<file path="config.mk">
export PLATFORM = asap7
export DESIGN_NAME = multi_phase_traffic_ctrl
export DESIGN_NICKNAME = d
export VERILOG_FILES = /design/src/rtl/traffic_pkg.sv /design/src/rtl/phase_timer.sv /design/src/rtl/multi_phase_traffic_ctrl.sv
export SDC_FILE = /design/constraint.sdc
export NUM_CORES = 1
export LEC_CHECK = 0
export ABC_CLOCK_PERIOD_IN_PS = 260
export BUFFER_PORTS_ARGS = -buffer_cell BUFx2_ASAP7_75t_R
export CAP_MARGIN = 30
export CORE_UTILIZATION = 34
export CORNER = BC
export CTS_BUF_LIST = BUFx4_ASAP7_75t_R BUFx8_ASAP7_75t_R
export CTS_CLUSTER_SIZE = 20
export DETAILED_ROUTE_END_ITERATION = 10
export PLACE_DENSITY = 0.59
export SETUP_SLACK_MARGIN = 30.0
export SYNTH_ARGS = -nofsm -noshare
export SYNTH_HDL_FRONTEND = slang
export SYNTH_SLANG_ARGS = --single-unit
</file>
<file path="constraint.sdc">
# times in ps, capacitances in fF
create_clock -name clk -period 260 [get_ports clk]
set_input_delay 39 -clock clk [delete_from_list [all_inputs] [get_ports clk]]
set_output_delay 39 -clock clk [all_outputs]
set_load 0.5 [all_outputs]
</file>
<file path="src/rtl/traffic_pkg.sv">
// Shared types, default timing and the round-robin phase search for the
// multi-phase intersection controller.
//   phase_state_e : controller state encoding
//   DEF_*         : default timing/geometry values used by the top level
//   rr_next()     : next phase to serve given latched demand and current owner
package traffic_pkg;

   typedef enum logic [1:0] {
      ST_ALL_RED = 2'd0,
      ST_GREEN   = 2'd1,
      ST_YELLOW  = 2'd2
   } phase_state_e;

   localparam int DEF_NUM_PHASES = 4;
   localparam int DEF_CNT_W      = 8;
   localparam int DEF_MIN_GREEN  = 5;
   localparam int DEF_MAX_GREEN  = 15;
   localparam int DEF_YELLOW_T   = 3;
   localparam int DEF_ALLRED_T   = 2;

   // Widest demand vector rr_next() can search; callers size-cast into it.
   localparam int MAX_PHASES = 16;

   // First set bit of pend starting at active+1 and wrapping, with active
   // itself examined last. No demand at all falls back to phase 0.
   function automatic int unsigned rr_next(input logic [MAX_PHASES-1:0] pend,
                                           input int unsigned active,
                                           input int unsigned n);
      int unsigned idx;
      int unsigned result;
      logic        found;
      result = 0;
      found  = 1'b0;
      for (int k = 1; k <= MAX_PHASES; k++) begin
         idx = active + 32'(k);
         if (idx >= n) idx = idx - n;
         if ((32'(k) <= n) && !found && pend[idx[3:0]]) begin
            result = idx;
            found  = 1'b1;
         end
      end
      return result;
   endfunction

endpackage

</file>
<file path="src/rtl/phase_timer.sv">
// Saturating dwell counter for the intersection controller.
//   clk   : clock
//   rst   : synchronous active-high reset, count -> 0
//   clr   : synchronous clear, asserted on the edge a state is entered
//   count : cycles spent in the current state, sticks at all ones
module phase_timer #(
   parameter int CNT_W = 8
) (
   input  logic             clk,
   input  logic             rst,
   input  logic             clr,
   output logic [CNT_W-1:0] count
);

   always_ff @(posedge clk) begin
      if (rst || clr)
         count <= '0;
      else if (count != {CNT_W{1'b1}})
         count <= count + 1'b1;
   end

endmodule

</file>
<file path="src/rtl/multi_phase_traffic_ctrl.sv">
// N-phase signalised-intersection controller with demand latching and
// round-robin service (idle phases are skipped).
//   clk, rst      : clock, synchronous active-high reset
//   req           : per-phase demand sensor (level or one-cycle pulse)
//   red/yellow/green : per-phase lamps, decoded from registered state
//   active_phase  : owner of green/yellow, or last owner during all-red
//   pending       : latched demand
// Build option TRAFFIC_PREEMPT_EN adds preempt/preempt_phase for
// emergency-vehicle preemption.
//
// state      | meaning
// ST_ALL_RED | clearance, every approach red; picks the next phase on exit
// ST_GREEN   | active_phase green; exits on min/max green rules
// ST_YELLOW  | active_phase yellow for YELLOW_T cycles
module multi_phase_traffic_ctrl
   import traffic_pkg::*;
#(
   parameter int NUM_PHASES = DEF_NUM_PHASES,
   parameter int CNT_W      = DEF_CNT_W,
   parameter int MIN_GREEN  = DEF_MIN_GREEN,
   parameter int MAX_GREEN  = DEF_MAX_GREEN,
   parameter int YELLOW_T   = DEF_YELLOW_T,
   parameter int ALLRED_T   = DEF_ALLRED_T,
   localparam int PW        = (NUM_PHASES > 1) ? $clog2(NUM_PHASES) : 1
) (
   input  logic                  clk,
   input  logic                  rst,
   input  logic [NUM_PHASES-1:0] req,
`ifdef TRAFFIC_PREEMPT_EN
   input  logic                  preempt,
   input  logic [PW-1:0]         preempt_phase,
`endif
   output logic [NUM_PHASES-1:0] red,
   output logic [NUM_PHASES-1:0] yellow,
   output logic [NUM_PHASES-1:0] green,
   output logic [PW-1:0]         active_phase,
   output logic [NUM_PHASES-1:0] pending
);

   phase_state_e          state, state_nxt;
   logic [PW-1:0]         phase_nxt;
   logic [NUM_PHASES-1:0] pending_nxt;
   logic [NUM_PHASES-1:0] act_mask;
   logic [CNT_W-1:0]      timer;
   logic                  timer_clr;
   logic                  other_req;

   phase_timer #(.CNT_W(CNT_W)) u_timer (
      .clk   (clk),
      .rst   (rst),
      .clr   (timer_clr),
      .count (timer)
   );

   always_ff @(posedge clk) begin
      if (rst) begin
         state        <= ST_ALL_RED;
         active_phase <= PW'(NUM_PHASES - 1);
         pending      <= '0;
      end else begin
         state        <= state_nxt;
         active_phase <= phase_nxt;
         pending      <= pending_nxt;
      end
   end

   assign act_mask  = NUM_PHASES'(1) << active_phase;
   assign other_req = |(pending & ~act_mask);

   always_comb begin
      state_nxt   = state;
      phase_nxt   = active_phase;
      pending_nxt = pending;

      case (state)
         ST_ALL_RED: begin
            if (timer == CNT_W'(ALLRED_T - 1)) begin
               state_nxt = ST_GREEN;
               phase_nxt = PW'(rr_next(MAX_PHASES'(pending), 32'(active_phase),
                                       NUM_PHASES));
`ifdef TRAFFIC_PREEMPT_EN
               if (preempt) phase_nxt = preempt_phase;
`endif
            end
         end
         ST_GREEN: begin
            // Own demand only extends green up to MAX_GREEN, and only
            // competing demand can end it at all.
            if (timer >= CNT_W'(MIN_GREEN - 1) && other_req &&
                (!req[active_phase] || timer >= CNT_W'(MAX_GREEN - 1)))
               state_nxt = ST_YELLOW;
`ifdef TRAFFIC_PREEMPT_EN
            if (preempt)
               state_nxt = (active_phase == preempt_phase) ? ST_GREEN : ST_YELLOW;
`endif
         end
         ST_YELLOW: begin
            if (timer == CNT_W'(YELLOW_T - 1))
               state_nxt = ST_ALL_RED;
         end
         default: state_nxt = ST_ALL_RED;
      endcase

      // Demand from the phase already holding green is meaningless.
      if (state == ST_GREEN)
         pending_nxt = pending | (req & ~act_mask);
      else
         pending_nxt = pending | req;

      // Served demand is dropped on green entry, overriding a same-cycle set.
      if (state_nxt == ST_GREEN && state != ST_GREEN)
         pending_nxt = pending_nxt & ~(NUM_PHASES'(1) << phase_nxt);
   end

   assign timer_clr = (state_nxt != state);

   always_comb begin
      green  = '0;
      yellow = '0;
      if (state == ST_GREEN)  green  = act_mask;
      if (state == ST_YELLOW) yellow = act_mask;
      red = ~(green | yellow);
   end

endmodule

</file>
* Word-level counts from Yosys, hierarchy flattened
Index checks and enable logic that the tools add are counted.
Operators by class: $add $sub $neg 9, multiply operators 0, divide/modulo/power cells 0, magnitude comparators 11, equal/unequal tests 8, shift-type cells 2, mux-type cells 45, bitwise logic cells 9, reductions and logical operators 14
Operators by type and width (count):
- 2-to-1 mux 4 bit | 16
- less-than comparator 4 x 5 -> 1 bit (second input constant) | 4
- 2-to-1 mux 2 bit | 9
- binary-select mux 1 bit (select 4 bit) | 4
- 2-to-1 mux 1 bit | 14
- AND 4 bit | 3
- inverter 4 bit | 3
- bitwise OR 4 bit | 3
- subtractor 3 x 3 -> 4 bit (second input constant) | 3
- greater-or-equal comparator 3 bit (second input constant) | 3
- adder 8 x 1 -> 8 bit (second input constant) | 1
- equality test 8 x 1 -> 1 bit (second input constant) | 1
- equality test 8 x 2 -> 1 bit (second input constant) | 1
- greater-or-equal comparator 8 x 3 -> 1 bit (second input constant) | 1
- greater-or-equal comparator 8 x 4 -> 1 bit (second input constant) | 1
- != test 8 bit (second input constant) | 1
- << shifter 1 x 2 -> 4 bit (first input constant) | 2
- adder 2 x 2 -> 3 bit (second input constant) | 2
- logical AND 1 bit | 6
- case mux 2 bit (3 select lines) | 1
- adder 2 x 3 -> 4 bit (second input constant) | 1
- equality test 2 x 1 -> 1 bit (second input constant) | 2
- greater-or-equal comparator 4 x 3 -> 1 bit (second input constant) | 1
- logical NOT 1 bit | 4
- other kinds (10) | 11
Word-level totals: register bits 16, latch bits 0, RAM bits 0, ROM bits 0, output and inout port bits 18, logic and storage cells 102, memories 0

* Logic depth before layout (Yosys ltp)
Gate-level depths: netlist of run 1.
word-level depth 29, mapped depth 8

* By module
From an unflattened synthesis of run 1, not the netlist that was laid out.
Unflattened totals: cell total of the unflattened synthesis 164, area total of the unflattened synthesis 18.633 µm²
Modules (own cells, without submodules):
- multi_phase_traffic_ctrl | instances 1, cells each 120, area an instance 12.903 µm²
- phase_timer | instances 1, cells each 44, area an instance 5.730 µm²

* Worst setup path after synthesis of run 1
OpenSTA, ideal clock, no wires.
path type register to register, from reg active_phase[0], to reg u_timer.count[4], arrival time 188.5 ps, slack 57.5 ps, cell stages (with the launch flop) 8, clock period less this slack 202.5 ps, cells stage by stage DFFHQNx1 > BUFx2 > AND4x1 > AOI21x1 > OA211x2 > AO221x1 > BUFx6f > AOI211x1
On the way: cells in the longest elaborated chain, start to end 10, elaborated cells between the ends (all ways) 14, those cells by class 1 x eq/ne; 1 x shift; 4 x mux; 2 x bitwise; 6 x reduce/logical
RTL lines:
- start, declared | line multi_phase_traffic_ctrl.sv:36 | output logic [PW-1:0] active_phase,
- start signal, assigned | line multi_phase_traffic_ctrl.sv:58 | active_phase <= PW'(NUM_PHASES - 1);
- start signal, assigned | line multi_phase_traffic_ctrl.sv:62 | active_phase <= phase_nxt;
- << shifter 1 x 2 -> 4 bit | line multi_phase_traffic_ctrl.sv:67 | assign act_mask = NUM_PHASES'(1) << active_phase;
- inverter 4 bit | line multi_phase_traffic_ctrl.sv:68 | assign other_req = |(pending & ~act_mask);
- AND 4 bit | line multi_phase_traffic_ctrl.sv:68
- OR reduction 4 bit | line multi_phase_traffic_ctrl.sv:68
- logical AND 1 bit | line multi_phase_traffic_ctrl.sv:89 | if (timer >= CNT_W'(MIN_GREEN - 1) && other_req &&
- logical AND 1 bit * | line multi_phase_traffic_ctrl.sv:89
- 2-to-1 mux 2 bit * | line multi_phase_traffic_ctrl.sv:89
- case mux 2 bit (3 select lines) * | line multi_phase_traffic_ctrl.sv:75 | case (state)
- != test 2 bit * | line multi_phase_traffic_ctrl.sv:115 | assign timer_clr = (state_nxt != state);
- logical OR 1 bit * | line phase_timer.sv:16 | if (rst || clr)
- end signal, assigned | line phase_timer.sv:19 | count <= count + 1'b1;
- end, declared | line phase_timer.sv:12 | output logic [CNT_W-1:0] count
Mark *: on every way between the ends. The rest lies on a longest branch, timed or not. The select of a mux whose other input is x is not followed. A chain may end at the register's enable or synchronous reset.

* Worst setup path after layout of run 1
from reg active_phase[0], to out red[3]
On the way: cells in the longest elaborated chain, start to end 4, elaborated cells between the ends (all ways) 5, those cells by class 1 x shift; 2 x mux; 2 x bitwise
RTL lines:
- << shifter 1 x 2 -> 4 bit * | line multi_phase_traffic_ctrl.sv:67
- 2-to-1 mux 4 bit (on tied branches) | line multi_phase_traffic_ctrl.sv:120, multi_phase_traffic_ctrl.sv:121
- bitwise OR 4 bit * | line multi_phase_traffic_ctrl.sv:122 | red = ~(green | yellow);
- inverter 4 bit * | line multi_phase_traffic_ctrl.sv:122
- end, declared | line multi_phase_traffic_ctrl.sv:33 | output logic [NUM_PHASES-1:0] red,
Mark *: on every way between the ends. The rest lies on a longest branch, timed or not.

==> key figures, run 1 <==
Yosys
  • Ys async rst share: 0
  • Synth area leaders: DFFHQNx1, NOR2x1, AO21x1
  • Ys Warns: 1
  • Dominant cell type by area after synthesis: DFFHQNx1
  • Sequential fraction of the synthesis area: 0.275
  • Synth top area share: 0.275
  • #FFs+latches synth: 16
  • Mapped Area: 16.9 um2
  • Mapped Cells: 150
  • Unique cell type count in the Yosys netlist: 25
  • Mean Syn Cell Area: between 0.1 and 0.15 um2
  • Most common cell in the synthesized netlist: INVx1
  • Most frequent cells after synthesis: INVx1, DFFHQNx1, NOR2x1
  • Main synth FF type: DFFHQNx1
  • Post-Syn Nets: around 160

Clock network
  • Num CTS Buffers: 3
  • Clk slew on worst S/H paths: 15 ps
  • CTS max path bufs: 2
  • Clock Tree Root: BUFx4
  • Clk Latency, worst-skew pair: approximately 38 ps
  • CTS tree: done
  • CTS sink cnt: 16
  • Depth of the CTS H-tree: 1
  • Post-CTS Setup Bufs: 0

Detailed routing
  • Remaining DRCs: 0
  • Vias per cell: 6.07
  • Routed WL: between 300 and 400 um
  • WL/cell: ~1.6 um
  • Final ANT Viol Nets: 0
  • Initial detailed-routing violation count: 8
  • Initial DRT Pass Iterations: 2
  • Via Count: between 1000 and 1500

Pwr
  • NetSw: 0.134 mW
  • Combinational fraction of design power: 0.433
  • Cell internal pwr: approximately 0.24 mW
  • Pleak: roughly 13 nW
  • Clock Power Share: 0.205
  • Seq pwr share: 0.362
  • Switching Share: 0.363
  • VDD IR-drop max: between 0.003 and 0.004 V
  • Power Dens Cells: between 15000 and 20000 mW/mm2

Job
  • Max cap viols: 0

Place
  • RePlAce Congestion: 0.555
  • IO Port Bufs: 23
  • DP HPWL: between 200 and 300 um

STA
  • Slew @ Worst Pin: 63.6 ps
  • Maximum clock rate: ~4500 MHz
  • Final Hold Viols: 0
  • Pins Over Slew Limit: 0
  • Final setup skew: between 1.5 and 2 ps
  • RSZ-0062 raised after global routing: no
  • Period utilization: 0.853
  • # setup viols final: 0
  • Rel. slew slack: 0.801
  • Total negative slack: 0 ps
  • Minimum clock period after layout: around 220 ps

Floorplanning
  • Num ports: 24
  • Chip width: approximately 9 um
  • Core Rows: 25
  • Die Y-Extent: slightly above 9 um
  • Core area: roughly 47 um2
  • Die area: 82.0 um2
  • Starting Density: 0.358

GRT
  • Vias in the first global route: 1306
  • Grt ovf: 0
  • First-pass GRT wire length: about 590 um
  • Overall routing resource usage: 0.0572
  • Largest net degree at the start of global routing: 13

Hold path
  • Hold Path Class: primary input to flip-flop

Worst setup path
  • Arrival @ worst endpoint: between 150 and 200 ps
  • CP startpoint kind: flip-flop
  • Setup CP Type: flip-flop to output pin
  • Req. time, crit path: approximately 220 ps
  • Worst-path maximum fanout: 9
  • Crit. End Element: output pin

Finish
  • Final Util: 0.427
  • Total Nets Final: 180
  • # diodes: 0
  • Layout cell share with drive strength beyond 1: 0.370
  • Syn-to-layout area delta: 19.4%

Run status
  • Status: completed
## logic make-up after synthesis
logic type / count (synthesis) / share of synthesized area
AND/OR/NAND/NOR: 63 / 0.336
AO/OA/AOI/OAI: 41 / 0.280
buffers and inverters: 28 / 0.0895
flip-flops: 16 / 0.275
XOR/XNOR: 2 / 0.0189
## metal layers
metal	track usage	wire (um)	vias to the layer above
M3	0.121	187	64
M6	0	0	0
M2	0.121	134	718
M7	0	0	-
M4	0.0160	28	16
M1	-	-	555
M5	0.0179	11	0
## path summary, 6_finish.rpt
kind,startpoint,depth (start not counted),to,slack [ps]
worst max register to register,u_timer.count[6],6,u_timer.count[5],41
worst min register to register,u_timer.count[7],1,u_timer.count[7],41
worst max-delay path,active_phase[0],5,red[3],38
worst min-delay path,rst,2,pending[1],18
## worst max-delay path, stage by stage, from the launching register on
cell,delay [ps]
DFFHQNx1,53
BUFx3,28
NOR2x1,12
AND3x1,25
NOR2x1,11
BUFx2,14
## through the flow
stage	std cells	power (mW)	cell area, um2	setup slack (ps)	hold slack (ps)
detailed placement	219	0.297	19.7	45.6	40.9
finish	223	0.370	20.2	38.2	18.1
global placement	219	0.296	19.7	47.3	40.3
CTS	223	0.371	20.2	33.0	18.2
global route	223	0.383	20.2	31.5	18.7
floorplan	150	0.272	16.9	57.5	39.0
## layout make-up
cell class | instances | area (um2)
clock buffers | 4 | 0.481
fillers | 270 | 27.1
inverters | 22 | 1.01
multi-input cells | 106 | 10.8
flip-flops and latches | 16 | 4.68
well taps | 50 | 1.46
repair buffers | 25 | 1.85
## flip-flops by register name (all words and copies together), names as in the netlist
signal,flops
state,2
pending,4
active_phase,2
u_timer.count,8
## cell usage in the layout, fill, tap and decap left out, drive strengths merged
cell type  instances
AOI21              4
OAI21              4
AO32               2
INV               22
NOR2              15
OA21               7
BUF               29
AO21              11
DFFHQN            16
AO221              2
AND4               4
OR4                1
AND2               9
OA211              6
NAND2             10
OR3                8
AOI221             1
AND3               9
OR2                7
AOI211             4
XNOR2              2
## power by group through the flow
| stage | Sequential, mW | Clock (mW) | Combinational (mW) |
|---|---|---|---|
| CTS | 0.133 | 0.0766 | 0.161 |
| global route | 0.136 | 0.0794 | 0.168 |
| floorplan | 0.128 | 0 | 0.144 |
| global placement | 0.137 | 0 | 0.160 |
| finish | 0.134 | 0.0757 | 0.160 |
| detailed placement | 0.137 | 0 | 0.160 |
## repair_timing
item / 4_1_cts / 5_1_grt
hold buffers: 0 / 0
endpoints found under the setup margin: 0 / 1
gates resized for setup: 0 / 2
Note: power is estimated with default switching activity, not from simulation.
==> run 2: changes to the inputs <==
CELL_PAD_IN_SITES_DETAIL_PLACEMENT = 1   (was default)
CELL_PAD_IN_SITES_GLOBAL_PLACEMENT = 1   (was default)
PLACE_DENSITY = 0.71   (was 0.59)
==> key figures, run 2 (synthesized netlist as in run 1, its figures left out) <==
Run status
  • Status: completed

GRT
  • Grt M2 use: 0.138 (+0.0172)
  • Grt ovf: 0 (unchanged)
  • Overall routing resource usage: 0.0608 (+0.00365)
  • GR Layer Usage M3: 0.119 (-0.00160)
  • First-pass GRT wire length: 616 um (+4.6%)
  • Largest net degree at the start of global routing: 13 (unchanged)
  • Vias in the first global route: 1337 (+2.4%)
  • M4 usage: 0.0186 (+0.00259)
  • GRT busiest layer: M2

Worst setup path
  • Req. time, crit path: 221 ps (about the same)
  • FF-to-FF setup slack: 50 ps (+9 ps)
  • Setup CP Type: flip-flop to output pin
  • Slowest CP cell: DFFHQNx1
  • CP startpoint kind: flip-flop
  • Arrival @ worst endpoint: 186 ps (+3 ps)
  • Worst path bufs/invs: 3 (+1)
  • Worst path max stage delay: 47 ps (-6 ps)
  • Most Frequent Cell on Critical Path: INVx1
  • Crit. End Element: output pin
  • Critical-path cell list: INVx1, AND2x2, AND3x1, OR2x2, INVx1, BUFx2
  • Worst-path maximum fanout: 5 (-4)
  • Cell family with most CP delay: simple AND/OR/NAND/NOR gates

Floorplanning
  • Die Y-Extent: 9.06 um (unchanged)
  • Num ports: 24 (unchanged)
  • Chip width: 9.06 um (unchanged)
  • Starting Density: 0.358 (unchanged)
  • Core Rows: 25 (unchanged)
  • Die area: 82.0 um2 (unchanged)
  • Core area: 47.4 um2 (unchanged)

Finish
  • Syn-to-layout area delta: 20.1%
  • Total Nets Final: 181 (+0.56%)
  • Commonest cells after routing, fill and taps aside: BUFx2, INVx1, NOR2x1, DFFHQNx1, AO21x1
  • Fillers: 319 (+18%)
  • Final Util: 0.429 (+0.00215)
  • Largest Register: u_timer.count
  • Max reg flops: 8 (unchanged)
  • Leading cell type in the layout, fill and taps excluded: BUFx2
  • Layout cell share with drive strength beyond 1: 0.379 (+0.00937)
  • # diodes: 0 (unchanged)
  • Largest regs: u_timer.count x8, pending x4

Clock network
  • CTS tree: done
  • CTS sink cnt: 16 (unchanged)
  • Clock Tree Root: BUFx4
  • Clk slew on worst S/H paths: 16 ps (about the same)
  • Hold buffers post-CTS: 0 (unchanged)
  • CTS max path bufs: 2 (unchanged)
  • Num CTS Buffers: 3 (unchanged)
  • Clk Latency, worst-skew pair: 38 ps (about the same)
  • Depth of the CTS H-tree: 1 (unchanged)

STA
  • Pins Over Slew Limit: 0 (unchanged)
  • Total negative slack: 0 ps (unchanged)
  • Final Hold Viols: 0 (unchanged)
  • # setup viols final: 0 (unchanged)
  • Final setup skew: 1.87 ps (-0.0356 ps)
  • Minimum clock period after layout: 225 ps (+2.71 ps)
  • Slew @ Worst Pin: 62.2 ps (-1.42 ps)
  • RSZ-0062 raised after global routing: no
  • Maximum clock rate: 4450 MHz (-1.2%)
  • Rel. slew slack: 0.806 (+0.00444)
  • WHS: 17.3 ps (-0.758 ps)
  • Period utilization: 0.864 (+0.0104)

Pwr
  • VDD IR-drop max: 0.00256 V (-27%)
  • Design Power: 0.376 mW (+1.6%)
  • Power Dens Cells: 18500 mW/mm2 (+1.1%)
  • Pleak: 12.6 nW (+0.96%)

Detailed routing
  • Initial DRT Pass Iterations: 2 (unchanged)
  • Routed WL: 380 um (+5.3%)
  • WL/cell: 1.70 um (+4.8%)
  • Final ANT Viol Nets: 0 (unchanged)
  • Initial detailed-routing violation count: 22 (+14)
  • Via Count: 1388 (+2.6%)
  • Remaining DRCs: 0 (unchanged)
  • Vias per cell: 6.20 (+2.1%)

Hold path
  • Hold Path Class: primary input to flip-flop

Job
  • Max cap viols: 0 (unchanged)

Place
  • RePlAce Congestion: 0.505 (-9.1%)
  • IO Port Bufs: 23 (unchanged)
  • DP HPWL: 306 um (+7.1%)
## run 2: power breakdown
part / total (mW) / switching (mW) / internal, mW / leakage (nW)
clock network: 0.0780 / 0.0331 / 0.0449 / 0.381
logic: 0.162 / 0.0809 / 0.0810 / 9.67
registers: 0.136 / 0.0238 / 0.112 / 2.58
## run 2: per-stage QoR
stage | worst slack, ps | instance area [um2] | instances
2_1_floorplan | 57.5 | 16.9 | 150
3_3_place_gp | 41.2 | 19.7 | 219
3_5_place_dp | 37.8 | 19.7 | 219
4_1_cts | 32.2 | 20.2 | 223
5_1_grt | 29.7 | 20.3 | 224
6_report | 35.5 | 20.3 | 224
## run 2: final timing paths
kind / from / end / depth (start not counted)
worst max register to register: active_phase[1] / u_timer.count[6] / 6
worst min register to register: u_timer.count[7] / u_timer.count[7] / 1
worst min-delay path: rst / state[1] / 2
worst max-delay path: state[0] / red[1] / 6
## run 2: per-layer routing
metal  part of all wire  wire, um
M2                 0.42       159
M7                    0         0
M3                 0.46       176
M4                0.089        34
M6                    0         0
M5                0.026        10
## run 2: layout make-up
cell class              instances  area, um2  area share
repair buffers                 26       1.94      0.0953
well taps                      50       1.46      0.0717
clock buffers                   4      0.481      0.0237
flip-flops and latches         16       4.69       0.231
inverters                      22      0.991      0.0487
multi-input cells             106       10.8       0.530
## run 2: timing repair
item                       in CTS  in global routing
resized for setup               0                  3
setup endpoints to repair       0                  7
setup buffers                   0                  1
==> run 3: changes to the inputs <==
CORE_UTILIZATION = 40   (was 34)
PLACE_DENSITY = 0.81   (was 0.71)
==> key figures, run 3 (synthesized netlist as in run 1, its figures left out) <==
Run status
  • Status: completed

Floorplanning
  • Die area: 72.4 um2 (-12%)
  • Chip width: 8.51 um (-6.1%)
  • Starting Density: 0.421 (+0.0635)
  • Core area: 40.2 um2 (-15%)
  • Num ports: 24 (unchanged)
  • Core Rows: 23 (-8.0%)
  • Die Y-Extent: 8.51 um (-6.1%)

Worst setup path
  • Critical-path cell list: BUFx3, NOR2x1, AND3x1, NOR2x1, BUFx2
  • Worst path max stage delay: 54 ps (+7 ps)
  • Worst-path maximum fanout: 9 (+4)
  • Worst reg2reg endpoint: u_timer.count[5]
  • FF-to-FF setup slack: 37 ps (-13 ps)
  • Slowest CP cell: DFFHQNx1
  • Most Frequent Cell on Critical Path: NOR2x1
  • Setup CP Type: flip-flop to output pin
  • Req. time, crit path: 221 ps (about the same)
  • Register-to-Register Path Depth: 6 (unchanged)
  • Arrival @ worst endpoint: 185 ps (about the same)
  • CP startpoint kind: flip-flop
  • R2r startpoint: active_phase[1]
  • Crit. End Element: output pin

Clock network
  • CTS tree: done
  • Hold buffers post-CTS: 0 (unchanged)
  • Clock Tree Root: BUFx4
  • Clk slew on worst S/H paths: 14 ps (-2 ps)
  • Post_cts resized: 0 (unchanged)
  • Post-CTS Setup Bufs: 0 (unchanged)
  • Num CTS Buffers: 3 (unchanged)
  • Depth of the CTS H-tree: 1 (unchanged)
  • CTS max path bufs: 2 (unchanged)
  • CTS sink cnt: 16 (unchanged)
  • Clk Latency, worst-skew pair: 37 ps (about the same)

Detailed routing
  • Initial detailed-routing violation count: 43 (+95%)
  • Final ANT Viol Nets: 0 (unchanged)
  • Routed WL: 373 um (-1.8%)
  • Initial DRT Pass Iterations: 2 (unchanged)
  • Vias per cell: 6.20 (about the same)
  • Via Count: 1370 (-1.3%)
  • Remaining DRCs: 0 (unchanged)
  • WL/cell: 1.69 um (-0.51%)

STA
  • Minimum clock period after layout: 224 ps (-0.301 ps)
  • Slew @ Worst Pin: 63.7 ps (+1.54 ps)
  • RSZ-0062 raised after global routing: no
  • Period utilization: 0.862 (-0.00116)
  • Final Hold Viols: 0 (unchanged)
  • Final worst setup slack: 35.8 ps (+0.301 ps)
  • Maximum clock rate: 4460 MHz (+0.13%)
  • # setup viols final: 0 (unchanged)
  • Rel. slew slack: 0.801 (-0.00482)
  • Final setup skew: 1.45 ps (-0.424 ps)
  • WHS: 19.2 ps (+1.88 ps)
  • Pins Over Slew Limit: 0 (unchanged)
  • Total negative slack: 0 ps (unchanged)

Finish
  • Largest Register: u_timer.count
  • Commonest cells after routing, fill and taps aside: BUFx2, INVx1, DFFHQNx1, NOR2x1, AO21x1
  • # diodes: 0 (unchanged)
  • Fillers: 304 (-4.7%)
  • Post-route cell area: 20.3 um2 (-0.36%)
  • Final cell count without fillers: 221 (-1.3%)
  • Layout cell share with drive strength beyond 1: 0.366 (-0.0136)
  • Max reg flops: 8 (unchanged)
  • Syn-to-layout area delta: 19.6%
  • Total Nets Final: 182 (+0.55%)
  • Leading cell type in the layout, fill and taps excluded: BUFx2
  • Final Util: 0.504 (+0.0744)
  • Largest regs: u_timer.count x8, pending x4

Pwr
  • Design Power: 0.374 mW (-0.68%)
  • VDD IR-drop max: 0.00440 V (+72%)
  • Power Dens Cells: 18400 mW/mm2 (-0.32%)
  • Pleak: 12.7 nW (+0.38%)

GRT
  • Overall routing resource usage: 0.0684 (+0.00753)
  • First-pass GRT wire length: 616 um (unchanged)
  • Grt ovf: 0 (unchanged)
  • Vias in the first global route: 1354 (+1.3%)
  • Largest net degree at the start of global routing: 13 (unchanged)

Place
  • Cell area after placement: 19.6 um2 (-0.59%)
  • IO Port Bufs: 23 (unchanged)
  • DP HPWL: 304 um (-0.78%)
  • Placed cell count: 215 (-1.8%)
  • Pre-CTS WS: 41.9 ps (+4.09 ps)
  • RePlAce Congestion: 0.513 (+1.5%)

Hold path
  • Hold_sp: rst
  • Min-Delay Path Depth: 2 (unchanged)
  • Hold Path Class: primary input to flip-flop
  • Hold endpoint: state[1]

Job
  • Max cap viols: 0 (unchanged)
==> run 3: cell count changes in the layout (fill, tap and decap cells not counted), sizes merged <==
cell | previous run | this run
BUF | 30 | 31
==> run 3: final cells by class <==
type | count | area, um2 | area share
Tap cell | 46 | 1.34 | 0.0662
Inverter | 22 | 0.991 | 0.0489
Sequential cell | 16 | 4.67 | 0.230
Clock buffer | 4 | 0.481 | 0.0237
Multi-Input combinational cell | 106 | 10.8 | 0.531
Timing Repair Buffer | 27 | 2.03 | 0.100
==> run 3: power breakdown <==
group | internal [mW] | switching, mW | leakage [nW]
clock | 0.0448 | 0.0298 | 0.381
sequential | 0.112 | 0.0218 | 2.53
combinational | 0.0824 | 0.0831 | 9.76
==> run 3: layer usage <==
metal,global-route usage,up-vias,routed length (um)
M1,-,559,-
M3,0.133,77,174
M6,0,0,0
M7,0,-,0
M5,0.0150,0,6
M2,0.157,721,145
M4,0.0274,13,46
==> run 3: worst max-delay path by stage <==
stage	slack [ps]	start	to	cells past startpoint
after detailed placement	42	active_phase[1]	u_timer.count[5]	6
after global placement	46	active_phase[1]	u_timer.count[5]	6
after global routing	30	active_phase[0]	red[3]	5
final	36	active_phase[0]	red[3]	5
after floorplan	58	active_phase[0]	u_timer.count[4]	7
after CTS	34	state[0]	red[1]	6
==> run 3: critical path, delay by kind of cell, from the launching register on <==
family | cells | cell delay (ps)
DFF | 1 | 54
buffers and inverters | 2 | 43
and+or+nand+nor | 3 | 49
